<file path="config.mk">
export PLATFORM = asap7
export DESIGN_NAME = ip_stim_driver
export DESIGN_NICKNAME = d
export VERILOG_FILES = /design/src/rtl/ip_stim_driver.sv
export SDC_FILE = /design/constraint.sdc
export NUM_CORES = 1
export LEC_CHECK = 0
export BUFFER_PORTS_ARGS = -buffer_cell BUFx2_ASAP7_75t_R
export CAP_MARGIN = 20
export CELL_PAD_IN_SITES_DETAIL_PLACEMENT = 2
export CELL_PAD_IN_SITES_GLOBAL_PLACEMENT = 2
export CORE_MARGIN = 1
export CORE_UTILIZATION = 28
export CORNER = WC
export DETAILED_ROUTE_END_ITERATION = 10
export PLACE_DENSITY = 0.61
export SYNTH_ARGS = -nofsm -noshare
export SYNTH_HDL_FRONTEND = slang
export SYNTH_SLANG_ARGS = --single-unit
</file>
<file path="constraint.sdc">
# times in ps, capacitances in fF
create_clock -name clk -period 1288 [get_ports clk]
set_clock_uncertainty 5 [all_clocks]
set_input_delay 128.8 -clock clk [delete_from_list [all_inputs] [get_ports clk]]
set_output_delay 128.8 -clock clk [all_outputs]
set_load 1 [all_outputs]
</file>
<file path="src/rtl/ip_stim_driver.sv">
// Pseudo-random stimulus source and golden-model checker for the malformed-constraint test IP.
// Optional first-mismatch capture ports are enabled by defining STIM_FIRST_ERR_CAPTURE_EN.
module ip_stim_driver #(
    parameter int unsigned NUM_VECTORS = 16,
    parameter logic [31:0] LFSR_SEED   = 32'hC3A5_5A01
) (
    input  logic        clk,
    input  logic        rst,
    input  logic        start,
    output logic        busy,
    output logic        done,
    output logic        pass,
    output logic [15:0] err_count,
    output logic [7:0]  data_bus,
    output logic [7:0]  range_signal,
    output logic [15:0] bracket_signal,
    output logic        valid_signal,
    output logic        signal1,
    output logic        signal2,
    input  logic [7:0]  data_output,
    input  logic        valid_output,
    input  logic        test_output
`ifdef STIM_FIRST_ERR_CAPTURE_EN
    ,
    output logic [15:0] first_err_idx,
    output logic [7:0]  first_err_data
`endif
);

    typedef enum logic [1:0] {S_IDLE, S_RUN, S_DRAIN, S_DONE} state_t;

    localparam logic [15:0] LAST_IDX = 16'(NUM_VECTORS - 1);

    state_t      r_state;
    state_t      w_next;
    logic [31:0] r_lfsr;
    logic [31:0] r_stim;
    logic [15:0] r_vec_idx;
    logic [15:0] r_err;
    logic        r_pass;
    logic        r_tmis;
    logic [7:0]  r_exp_data;
    logic        r_exp_valid;
    logic        r_exp_vld;
    logic        w_accept;
    logic        w_last;
    logic        w_load;
    logic [31:0] w_src;
    logic        w_mis;
    logic [15:0] w_err_next;
    logic        w_busy;
    logic        w_done;

    function automatic logic [31:0] lfsr_step(input logic [31:0] l);
        return {1'b0, l[31:1]} ^ (l[0] ? 32'h8020_0003 : 32'h0000_0000);
    endfunction

    always_ff @(posedge clk) begin
        if (rst) r_state <= S_IDLE;
        else     r_state <= w_next;
    end

    always_comb begin
        w_next = r_state;
        case (r_state)
            S_IDLE:  if (start) w_next = S_RUN;
            S_RUN:   if (r_vec_idx == LAST_IDX) w_next = S_DRAIN;
            S_DRAIN: w_next = S_DONE;
            S_DONE:  w_next = S_IDLE;
            default: w_next = S_IDLE;
        endcase
    end

    always_comb begin
        w_busy = (r_state != S_IDLE);
        w_done = (r_state == S_DONE);
    end

    // r_lfsr always holds the state for the *next* vector; the start edge loads vector 0 straight from the seed.
    assign w_accept = (r_state == S_IDLE) && start;
    assign w_last   = (r_state == S_RUN) && (r_vec_idx == LAST_IDX);
    assign w_load   = w_accept || ((r_state == S_RUN) && !w_last);
    assign w_src    = w_accept ? LFSR_SEED : r_lfsr;

    // Immediate test_output result is carried in r_tmis so one vector contributes at most one error.
    assign w_mis      = r_exp_vld && (r_tmis || (data_output != r_exp_data) || (valid_output != r_exp_valid));
    assign w_err_next = (w_mis && (r_err != '1)) ? r_err + 16'd1 : r_err;

    always_ff @(posedge clk) begin
        if (rst || w_last) begin
            r_stim <= '0;
        end else if (w_load) begin
            r_stim <= w_src;
        end
        if (rst)         r_lfsr <= LFSR_SEED;
        else if (w_load) r_lfsr <= lfsr_step(w_src);
    end

    always_ff @(posedge clk) begin
        if (rst) begin
            r_vec_idx   <= '0;
            r_err       <= '0;
            r_pass      <= 1'b0;
            r_tmis      <= 1'b0;
            r_exp_data  <= '0;
            r_exp_valid <= 1'b0;
            r_exp_vld   <= 1'b0;
        end else begin
            r_err <= w_accept ? '0 : w_err_next;
            case (r_state)
                S_IDLE: begin
                    if (start) begin
                        r_vec_idx <= '0;
                        r_pass    <= 1'b0;
                        r_exp_vld <= 1'b0;
                    end
                end
                S_RUN: begin
                    r_tmis      <= (test_output != (|bracket_signal));
                    r_exp_data  <= data_bus ^ range_signal;
                    r_exp_valid <= valid_signal & signal1 & signal2;
                    r_exp_vld   <= 1'b1;
                    r_vec_idx   <= r_vec_idx + 16'd1;
                end
                S_DRAIN: begin
                    r_exp_vld <= 1'b0;
                    r_pass    <= (w_err_next == '0);
                end
                default: ;
            endcase
        end
    end

`ifdef STIM_FIRST_ERR_CAPTURE_EN
    logic [15:0] r_exp_idx;
    logic        r_first_seen;
    logic [15:0] r_first_idx;
    logic [7:0]  r_first_data;

    always_ff @(posedge clk) begin
        if (rst || w_accept) begin
            r_exp_idx    <= '0;
            r_first_seen <= 1'b0;
            r_first_idx  <= '0;
            r_first_data <= '0;
        end else begin
            if (r_state == S_RUN) r_exp_idx <= r_vec_idx;
            if (w_mis && !r_first_seen) begin
                r_first_seen <= 1'b1;
                r_first_idx  <= r_exp_idx;
                r_first_data <= data_output;
            end
        end
    end

    assign first_err_idx  = r_first_idx;
    assign first_err_data = r_first_data;
`endif

    assign busy           = w_busy;
    assign done           = w_done;
    assign pass           = r_pass;
    assign err_count      = r_err;
    assign data_bus       = r_stim[7:0];
    assign range_signal   = r_stim[15:8];
    assign bracket_signal = r_stim[31:16];
    assign valid_signal   = r_stim[16];
    assign signal1        = r_stim[24];
    assign signal2        = r_stim[29];

endmodule

</file>
Yosys cells after proc, flatten, opt, wreduce, memory -nomap -nowiden:

Index checks and enable logic that the tools add are counted.

* memories kept: 0
* RAM bits: 0
* output and inout bits: 54
* register bits: 110
* bits in read-only memories: 0
* latch bits: 0

* multipliers: 0
* divide/modulo/power cells: 0
* add/subtract/negate cells: 2
* magnitude comparators: 0
* bitwise gates (word level): 4
* mux-type cells: 11
* reductions and logical operators: 22
* shift-type cells: 0
* equality and inequality tests: 10

Operators by type and width (number)
* two-way mux 32 bit: 2
* adder 16 x 1 -> 16 bit (second input constant): 2
* two-way mux 16 bit: 2
* case mux 16 bit (2 select lines): 1
* XOR 31 x 32 -> 32 bit: 1
* equality test 16 x 4 -> 1 bit (second input constant): 1
* logical NOT 16 bit: 1
* != test 16 bit (second input constant): 1
* OR reduction 16 bit: 1
* != test 8 bit: 1
* case mux 2 bit (4 select lines): 1
* AND reduction 2 bit: 4
* XOR 8 bit: 1
* nonzero test 2 bit: 3
* logical AND 1 bit: 5
* equality test 2 bit (second input constant): 2
* logical OR 1 bit: 4
* two-way mux 2 bit: 2
* case mux 1 bit (3 select lines): 1
* nonzero test 3 bit: 1
* bitwise AND 1 bit: 2
* equality test 2 x 1 -> 1 bit (second input constant): 1
* logical NOT 2 bit: 1
* != test 1 bit: 2
* 6 further kinds: 6

Logic depth before layout (Yosys ltp):

Gate-level depths: netlist (run 1).

* word-level depth: 8
* depth in mapped cells: 9
* depth with buffers taken out: 7

Worst setup path before layout (run 1):

Ideal clock, no wire load.

* path type: reg2reg
* start: reg r_err[3], in the netlist err_count[3]
* end: reg r_pass, in the netlist pass
* slack: 715.8 ps
* data required time: 1253.0 ps
* data arrival time: 537.2 ps
* library setup time: 30.0 ps
* cell stages (with the launch flop): 9
* cells stage by stage: DFFHQNx1 OR5x2 OR2x2 BUFx6f OR4x1 OR4x1 AND2x2 OR5x1 OAI21x1

* word-level cells in the longest chain between the ends: 5

RTL lines
* start, declared: RTL line 39 `logic [15:0] r_err;`
* start signal, assigned: RTL line 109 `r_err <= w_accept ? '0 : w_err_next;`
* branches (longest 2 deep; another with adder 16 x 1 -> 16 bit)
* two-way mux 16 bit (*): RTL line 87 `assign w_err_next = (w_mis && (r_err != '1)) ? r_err + 16'd1 : r_err;`
* logical NOT 16 bit (*): RTL line 127 `r_pass <= (w_err_next == '0);`
* case mux 1 bit (2 select lines) (*): RTL line 110 `case (r_state)`
* end signal, assigned: RTL line 127
* end, declared: RTL line 40 `logic r_pass;`

Every way passes the cells marked *.
A chain may end at the register's enable or synchronous reset.

Final worst setup path (run 1):

* start: reg r_vec_idx[4]
* end: reg r_stim[29]

* word-level cells in the longest chain between the ends: 5

RTL lines
* start, declared: RTL line 38 `logic [15:0] r_vec_idx;`
* start signal, assigned: RTL line 123 `r_vec_idx <= r_vec_idx + 16'd1;`
* equality test 16 x 4 -> 1 bit (*): RTL line 81 `assign w_last = (r_state == S_RUN) && (r_vec_idx == LAST_IDX);`
* logical AND 1 bit (*): RTL line 81
* logical NOT 1 bit: RTL line 82 `assign w_load = w_accept || ((r_state == S_RUN) && !w_last);`
* logical AND 1 bit: RTL line 82
* logical OR 1 bit: RTL line 82
* end signal, assigned: RTL line 93 `r_stim <= w_src;`
* end, declared: RTL line 37 `logic [31:0] r_stim;`

Every way passes the cells marked *; elsewhere a longest branch is shown, timed or not.

==> impl_metrics.yaml, run 1 <==
clocking:
  cts_setup_buffers: 0
  h-tree-depth: 3
  clock-sinks: 110
  cts_tree: "built"
  cts_inserted_buffers: 9
  cts.path.max_buffers: 2
  insertion_delay_ps: 103
  ctsResizeCount: 0
  clkTransAtPathRegs_ps: 49
  cts.hold.buffers_added: 0
  clockRootBuffer: "BUFx4"
timing:
  tns_ps: 0
  maxSlewViolCount: 0
  max_freq_mhz: 1310
  worstMarginPinSlew_ps: 251
  slew_headroom_pct: 21.7
  min_period_over_period_pct: 59.2
  hold_violations: 0
  rsz0062_at_grt: "false"
  setup_viol: 0
  min_period_ps: 763
detailed_routing:
  m2Wirelength_um: 788
  drt_iter0_markers: 128
  totalWireLength_um: 1820
  viasPerCell: 6.72
  wl_m4_um: 69
  wl_m3_um: 930
  drc: 0
  dr.pass1.iters: 3
  drtAntennaViolNets: 0
  wire_per_inst_um: 2.36
  dr_total_vias: 5185
floorplan:
  start_util_pct: 28.5
  rows: 61
  die_w_um: 18.7
  dieArea_um2: 351
  pin_count: 67
  fp.dieH_um: 18.7
  design.core.area_um2: 275
worst_setup_path:
  crit_path_cell_trace: "AND4x1 > AND5x1 > AND4x1 > OR2x2 > NAND2x1 > OA21x2 > NOR2x1"
  slowest_delay_ps: 143
  path_buf_inv: 0
  required_ps: 1363
  critPathTopFamily: "simple AND/OR/NAND/NOR gates"
  reg2reg_slack_ps: 525
  crit_path_frequent_cell: "AND4x1"
  endpoint_kind: "flip-flop"
  criticalPathCategory: "reg -> reg"
  cpMaxStageDelayCell: "OR2x2"
  start_kind: "flip-flop"
  crit_fanout: 35
  cp_data_arrival_time_ps: 838
yosys:
  synth_warnings: 1
  ys_ff_latch: 110
  yosysUniqueCellTypes: 39
  syn_nets: 629
  netlist_area_um2: 78.4
  ys_seq_area_share_pct: 40.9
  yosys_most_used_dff: "DFFHQNx1"
  avgSynthCellArea_um2: 0.127
  synthCells: 616
  synthArstFlopShare_pct: 0
placed_design:
  place_hpwl_um: 1310
  io_buffers: 66
  gp_congestion: 0.546
min_path:
  holdCritPathClass: "in -> reg"
grt:
  top_usage_layer: "M2"
  grt_pass1_wl_um: 2810
  grt.overflow.total: 0
  grt_pass1_vias: 5385
  grt_use_m2_pct: 13.9
  globalRouteTotalUtil_pct: 6.41
  m3_usage_pct: 13.9
  use_m4_pct: 1.95
  grt_max_degree: 36
power_and_ir_drop:
  pwr_density_cell_nw_per_um2: 1860
  p_leak_nw: 1080
  peakVddDrop_mv: 0.939
cells_and_area:
  drive_above_1_share_pct: 33.7
  area_growth_pct: 8.67
  fin_util_pct: 31.0
  fin_nets: 658
  antenna_cells: 0
  fillCellCount: 1480
outcome:
  status: "finished clean"
flow_run:
  max-cap-violations: 0
registers in the layout (all words and copies together), names as in the netlist:
name and flops:
r_lfsr 32, r_stim 32, err_count 16, r_vec_idx 16, r_exp_data 8, r_state 2, pass 1, r_exp_valid 1
r_exp_vld 1, r_tmis 1
worst reg2reg max path, stage delays in order, from the launching register on:
cell and delay [ps]:
DFFHQNx1 120, AND4x1 61, AND5x1 63, AND4x1 117
OR2x2 144, NAND2x1 139, OA21x2 77, NOR2x1 17
worst paths after layout:
path,startpoint,end,cells past startpoint
worst min-delay path,start,r_exp_vld$_SDFFE_PP0P_,3
worst max register to register,r_vec_idx[4]$_SDFFE_PP0P_,r_stim[29]$_SDFFE_PP0P_,7
worst max-delay path,r_vec_idx[4]$_SDFFE_PP0P_,r_stim[29]$_SDFFE_PP0P_,7
worst min register to register,r_vec_idx[15]$_SDFFE_PP0P_,r_vec_idx[15]$_SDFFE_PP0P_,1
routing by layer:
metal  up-vias  share of wire [%]
M1        2091                  -
M2        2933                 43
M3         125                 51
M4          36                3.8
M5           0                1.9
M6           0                  0
M7           -                  0
final cells by class:
class | count | area (um2) | area share [%]
clock buffers | 12 | 1.55 | 1.81
clock inverters | 4 | 0.627 | 0.736
inverters | 81 | 3.54 | 4.16
multi-input cells | 372 | 38.7 | 45.4
flip-flops and latches | 110 | 32.1 | 37.7
well taps | 122 | 3.56 | 4.18
repair buffers | 71 | 5.18 | 6.08
where the power goes:
group | internal, W | switching, W
Clock | 0.0000194 | 0.0000285
Combinational | 0.0000110 | 0.0000124
Sequential | 0.0000834 | 0.00000304
synth_stat cells, drive strengths merged (8+ instances only):
library cell	n	area share, %
AND2	35	4.0
AND3	20	2.3
AND4	11	1.5
AO21	42	4.7
AOI21	26	3.9
BUF	53	5.3
DFFHQN	110	41
INV	81	4.5
NAND2	39	4.4
NOR2	28	3.1
OA21	33	4.3
OA211	16	2.4
OAI21	12	1.8
OR2	12	1.4
OR3	32	3.6
OR4	13	1.8
XNOR2	8	1.7
XOR2	15	3.1
placed cells by master (no fill, tap or decap), types with 16 or more instances in the layout:
cell type / synthesis / layout
INVx1: 81 / 81
NAND2x1: 39 / 39
AOI21x1: 26 / 26
OR3x1: 31 / 31
AO21x1: 42 / 41
OA211x2: 16 / 16
NOR2x1: 28 / 28
AND3x1: 19 / 19
OA21x2: 33 / 33
BUFx2: 49 / 72
AND2x2: 34 / 34
DFFHQNx1: 110 / 110
through the flow:
| stage | total power, W | instances | hold WS [ps] | cell area, um2 | worst slack, ps |
|---|---|---|---|---|---|
| after CTS | 0.000160 | 772 | 69.7 | 85.2 | 525 |
| final | 0.000159 | 772 | 74.5 | 85.2 | 525 |
| after global placement | 0.000114 | 756 | 83.8 | 83.0 | 550 |
| after detailed placement | 0.000115 | 756 | 80.5 | 83.0 | 534 |
| after global routing | 0.000164 | 772 | 69.1 | 85.2 | 494 |
| after floorplan | 0.000110 | 616 | 72.5 | 78.4 | 716 |
logic make-up (layout without fill, tap and decap cells):
kind of cell | count (synthesis) | count (layout) | share of synthesized area [%]
AO/OA/AOI/OAI | 151 | 151 | 21.3
AND/OR/NAND/NOR | 198 | 198 | 23.2
XOR/XNOR | 23 | 23 | 4.72
flip-flops | 110 | 110 | 40.9
buffers and inverters | 134 | 168 | 9.78
Power figures use the tool's default switching activity.
==> run 2: changes to the inputs <==
Settings changed: ABC_AREA from default to 1.
Clock period 1288 ps to 770 ps, I/O delays scaled along.
==> impl_metrics.yaml, run 2 <==
timing:
  min_period_ps: 624
  setup_ws_ps: 146
  min_period_over_period_pct: 81.1
  rsz0062_at_grt: "false"
  setup_viol: 0
  slew_headroom_pct: 21.4
  maxSlewViolCount: 0
  tns_ps: 0
  whs_ps: 11.7
  hold_violations: 0
  max_freq_mhz: 1600
  worstMarginPinSlew_ps: 252
clocking:
  clock-sinks: 110
  clkTransAtPathRegs_ps: 50
  cts.path.max_buffers: 2
  ctsResizeCount: 0
  cts_tree: "built"
  cts_inserted_buffers: 9
  cts.hold.buffers_added: 0
  cts_setup_buffers: 0
  h-tree-depth: 3
  clockRootBuffer: "BUFx4"
  insertion_delay_ps: 102
floorplan:
  die_w_um: 19.4
  pin_count: 67
  start_util_pct: 28.3
  rows: 64
  fp.dieH_um: 19.4
  dieArea_um2: 378
  design.core.area_um2: 300
detailed_routing:
  totalWireLength_um: 1970
  viasPerCell: 6.51
  dr.pass1.iters: 4
  wire_per_inst_um: 2.29
  drt_iter0_markers: 90
  dr_total_vias: 5592
  drc: 0
  drtAntennaViolNets: 0
power_and_ir_drop:
  peakVddDrop_mv: 0.710
  power_w: 0.000292
  p_leak_nw: 1080
  pwr_density_cell_nw_per_um2: 3130
yosys:
  synth.largest_area_cell: "DFFHQNx1"
  syn_nets: 697
  yosysUniqueCellTypes: 36
  synth_comb_area_leader: "simple AND/OR/NAND/NOR gates"
  synth_commonest_cells: "DFFHQNx1 (110), INVx1 (98), NAND2x1 (90), NOR2x1 (73), AOI21x1 (62)"
  synth_compound_area_share_pct: 19.5
  synth_fa_ha_area_share_pct: 0
  synth.most_common_cell: "DFFHQNx1"
  synthArstFlopShare_pct: 0
  synthCells: 684
  synth_xor_area_share_pct: 3.63
  yosysTopAreaCellShare_pct: 37.7
  ys_ff_latch: 110
  netlist_area_um2: 85.1
  yosys_most_used_dff: "DFFHQNx1"
  avgSynthCellArea_um2: 0.124
  synthTopCellsByArea: "DFFHQNx1 (38%), NAND2x1 (9.2%), AOI21x1 (8.5%)"
  synth_simple_gate_area_share_pct: 29.2
  ys_seq_area_share_pct: 37.7
  synth_warnings: 1
grt:
  grt.overflow.total: 0
  globalRouteTotalUtil_pct: 6.48
  grt_pass1_wl_um: 3110
  grt_max_degree: 37
  grt_pass1_vias: 5706
outcome:
  status: "finished clean"
cells_and_area:
  area_growth_pct: 9.45
  antenna_cells: 0
  largest_registers: "r_lfsr: 32 flops, r_stim: 32 flops"
  fin_nets: 739
  final_cell_mix: "DFFHQNx1 (110), INVx1 (98), NAND2x1 (90), BUFx2 (77), NOR2x1 (73)"
  mostFrequentLayoutCell: "DFFHQNx1"
  drive_above_1_share_pct: 23.8
placed_design:
  io_buffers: 66
  place_hpwl_um: 1500
  gp_congestion: 0.536
  dp_slack_ps: 145
flow_run:
  max-cap-violations: 0
min_path:
  holdCritPathClass: "in -> reg"
worst_setup_path:
  cp_data_arrival_time_ps: 700
  required_ps: 845
  start_kind: "flip-flop"
  criticalPathCategory: "reg -> reg"
  endpoint_kind: "flip-flop"
  crit_fanout: 29
==> run 2: cell types whose count changed after synthesis, sizes merged, moves of 12 or more <==
cell and delta:
NAND2 +58, NOR2 +54, AOI21 +36, OA21 -28
INV +25, AND2 -19, OR2 -12
==> run 2: worst paths after layout <==
check	from	slack [ps]	to	cells past startpoint
setup / recovery	r_vec_idx[0]$_SDFFE_PP0P_	146	r_lfsr[0]$_SDFFE_PP1P_	10
hold / removal	test_output	12	r_tmis$_SDFFE_PP0P_	3
setup reg to reg	r_vec_idx[0]$_SDFFE_PP0P_	146	r_lfsr[0]$_SDFFE_PP1P_	10
hold reg to reg	r_lfsr[0]$_SDFFE_PP1P_	88	r_lfsr[0]$_SDFFE_PP1P_	1
==> run 2: per-stage QoR <==
stage	cell area (um2)	util (%)	instances
after floorplan	85.1	-	684
after global placement	90.9	30.3	843
after detailed placement	90.9	30.3	843
after CTS	93.2	31.0	859
after global routing	93.2	31.0	859
final	93.2	31.0	859
==> run 2: logic make-up (layout without fill, tap and decap cells) <==
family	count (synthesis)	in the layout
AO/OA/AOI/OAI	148	148
XOR/XNOR	19	19
buffers and inverters	153	200
flip-flops	110	110
AND/OR/NAND/NOR	254	254
==> run 2: area by class of cell <==
type,count,area [um2]
multi-input combinational,421,44.6
clock inverter,4,0.598
clock buffer,12,1.68
sequential,110,32.1
timing repair buffer,78,5.70
fill,1662,207
inverter,106,4.83
tap,128,3.73
==> run 2: worst max-delay path: stages (launching register included) <==
cell      delay [ps]
DFFHQNx1         116
NOR2x2            39
NAND3x2           27
INVx1             21
AND5x1            67
NAND2x2           34
NAND2x2           32
BUFx2            126
NOR2x1            70
OAI21x1           27
AO21x1            29
==> run 2: routing by layer <==
metal	global-route usage (%)	up-vias	wire length (um)
M1	-	2234	-
M2	14.9	3160	871
M3	13.4	157	979
M4	1.44	41	75
M5	1.57	0	43
M6	0	0	0
M7	0	-	0
==> run 2: where the power goes <==
part / leakage, nW / internal [W] / switching [W]
registers: 300 / 0.000143 / 0.00000592
logic: 747 / 0.0000230 / 0.0000351
clock network: 37.4 / 0.0000356 / 0.0000478
==> run 3: changes to the inputs <==
Settings changed: PLACE_DENSITY 0.61 to 0.63.
Clock period 770 ps to 561 ps, I/O delays scaled along.
==> impl_metrics.yaml, run 3 (synthesis results as in run 2) <==
power_and_ir_drop:
  pwr_density_cell_nw_per_um2: 4280
  peakVddDrop_mv: 1.09
  p_leak_nw: 1110
detailed_routing:
  drt_iter0_markers: 108
  wire_per_inst_um: 2.28
  totalWireLength_um: 1990
  top_layer: "M5"
  drc: 0
  wl_m4_um: 78
  dr.pass1.iters: 3
  dr_total_vias: 5663
  drtAntennaViolNets: 0
  m2Wirelength_um: 889
  wl_m3_um: 983
  viasPerCell: 6.49
timing:
  maxSlewViolCount: 0
  hold_violations: 0
  min_period_ps: 540
  max_freq_mhz: 1850
  worstMarginPinSlew_ps: 184
  min_period_over_period_pct: 96.2
  slew_headroom_pct: 42.4
  setup_ws_ps: 21.3
  tns_ps: 0
  setup_viol: 0
  rsz0062_at_grt: "false"
worst_setup_path:
  path_buf_inv: 1
  cpMaxStageDelayCell: "DFFHQNx1"
  crit_path_cell_trace: "NOR2x2 > NAND2x2 > NOR2x2 > NAND2x2 > NOR2x2 > INVx5 > NAND2x2 > NOR2x2 > XOR2x1 > OAI21x1 > NOR2x1 > NAND2x1 > OAI21x1"
  slowest_delay_ps: 116
  start_kind: "flip-flop"
  criticalPathCategory: "reg -> reg"
  crit_fanout: 7
  required_ps: 645
  critPathTopFamily: "simple AND/OR/NAND/NOR gates"
  endpoint_kind: "flip-flop"
  crit_path_frequent_cell: "NOR2x2"
  cp_data_arrival_time_ps: 624
outcome:
  status: "finished clean"
floorplan:
  design.core.area_um2: 300
  pin_count: 67
  die_w_um: 19.4
  start_util_pct: 28.3
  fp.dieH_um: 19.4
  dieArea_um2: 378
  rows: 64
cells_and_area:
  area_growth_pct: 11.5
  fillCellCount: 1664
  largest_registers: "r_lfsr: 32 flops, r_stim: 32 flops"
  drive_above_1_share_pct: 25.3
  mostFrequentLayoutCell: "DFFHQNx1"
  final_cell_area_um2: 94.9
  antenna_cells: 0
  fin_nets: 752
  final_cell_mix: "DFFHQNx1 (109), INVx1 (98), NAND2x1 (90), BUFx2 (85), NOR2x1 (73)"
placed_design:
  gp_congestion: 0.536
  io_buffers: 66
  dp_slack_ps: 25.1
  place_hpwl_um: 1520
  place_area_um2: 91.9
grt:
  grt_pass1_wl_um: 3090
  grt_pass1_vias: 5651
  globalRouteTotalUtil_pct: 6.48
  grt_max_degree: 33
  grt.overflow.total: 0
clocking:
  cts_inserted_buffers: 9
  insertion_delay_ps: 105
  cts_tree: "built"
  clkTransAtPathRegs_ps: 56
  cts.path.max_buffers: 2
  h-tree-depth: 3
  clock-sinks: 110
  clockRootBuffer: "BUFx4"
min_path:
  holdCritPathClass: "in -> reg"
flow_run:
  max-cap-violations: 0
-- run 3: cell count changes in the layout (fill, tap and decap cells not counted), sizes merged --
cell     delta
BUF        +11
CKINVDC     +3
INV         -1
-- run 3: worst reg2reg max path, stage by stage (launching register included) --
cell and delay [ps]:
DFFHQNx1 116, NOR2x2 39, NAND2x2 37, NOR2x2 32, NAND2x2 30, NOR2x2 40
INVx5 36, NAND2x2 21, NOR2x2 30, XOR2x1 55, OAI21x1 27, NOR2x1 23
NAND2x1 17, OAI21x1 18
-- run 3: final timing paths --
kind,startpoint,end,slack [ps],depth (start not counted)
max,err_count[1]$_SDFF_PP0_,pass$_SDFFE_PP0P_,21,13
min,test_output,r_tmis$_SDFFE_PP0P_,9,4
max reg2reg,err_count[1]$_SDFF_PP0_,pass$_SDFFE_PP0P_,21,13
min reg2reg,r_lfsr[0]$_SDFFE_PP1P_,r_lfsr[0]$_SDFFE_PP1P_,90,1
-- run 3: metal layers --
metal	up-vias	track usage [%]
M7	-	0
M6	0	0
M5	0	1.51
M4	39	1.47
M3	140	13.3
M2	3223	15.1
M1	2261	-
-- run 3: power by group --
group | switching, W | internal (W)
registers | 0.00000778 | 0.000197
logic | 0.0000494 | 0.0000332
clock network | 0.0000734 | 0.0000450
total | 0.000131 | 0.000275
-- run 3: timing repair --
action | CTS | global route
setup endpoints to repair | 0 | 1
hold endpoints to repair | 1 | 0
setup buffers | 0 | 1
gates resized for setup | 0 | 1
hold buffers | 1 | 0
-- run 3: final cells by class --
type	instances	area, um2	area share, %
tap	128	3.73	3.93
clock inverter	6	1.52	1.60
multi-input combinational	421	44.6	47.0
timing repair buffer	91	6.84	7.20
clock buffer	10	1.36	1.43
inverter	106	4.83	5.08
sequential	110	32.1	33.8
-- run 3: stage by stage --
step / power [W] / cells / hold WS, ps / utilization [%]
2_1_floorplan: 0.000280 / 684 / 76.6 / -
3_5_place_dp: 0.000296 / 854 / 89.4 / 30.6
5_1_grt: 0.000421 / 872 / 6.54 / 31.6
3_3_place_gp: 0.000295 / 854 / 87.8 / 30.6
6_report: 0.000407 / 872 / 9.50 / 31.6
4_1_cts: 0.000410 / 871 / 7.97 / 31.6
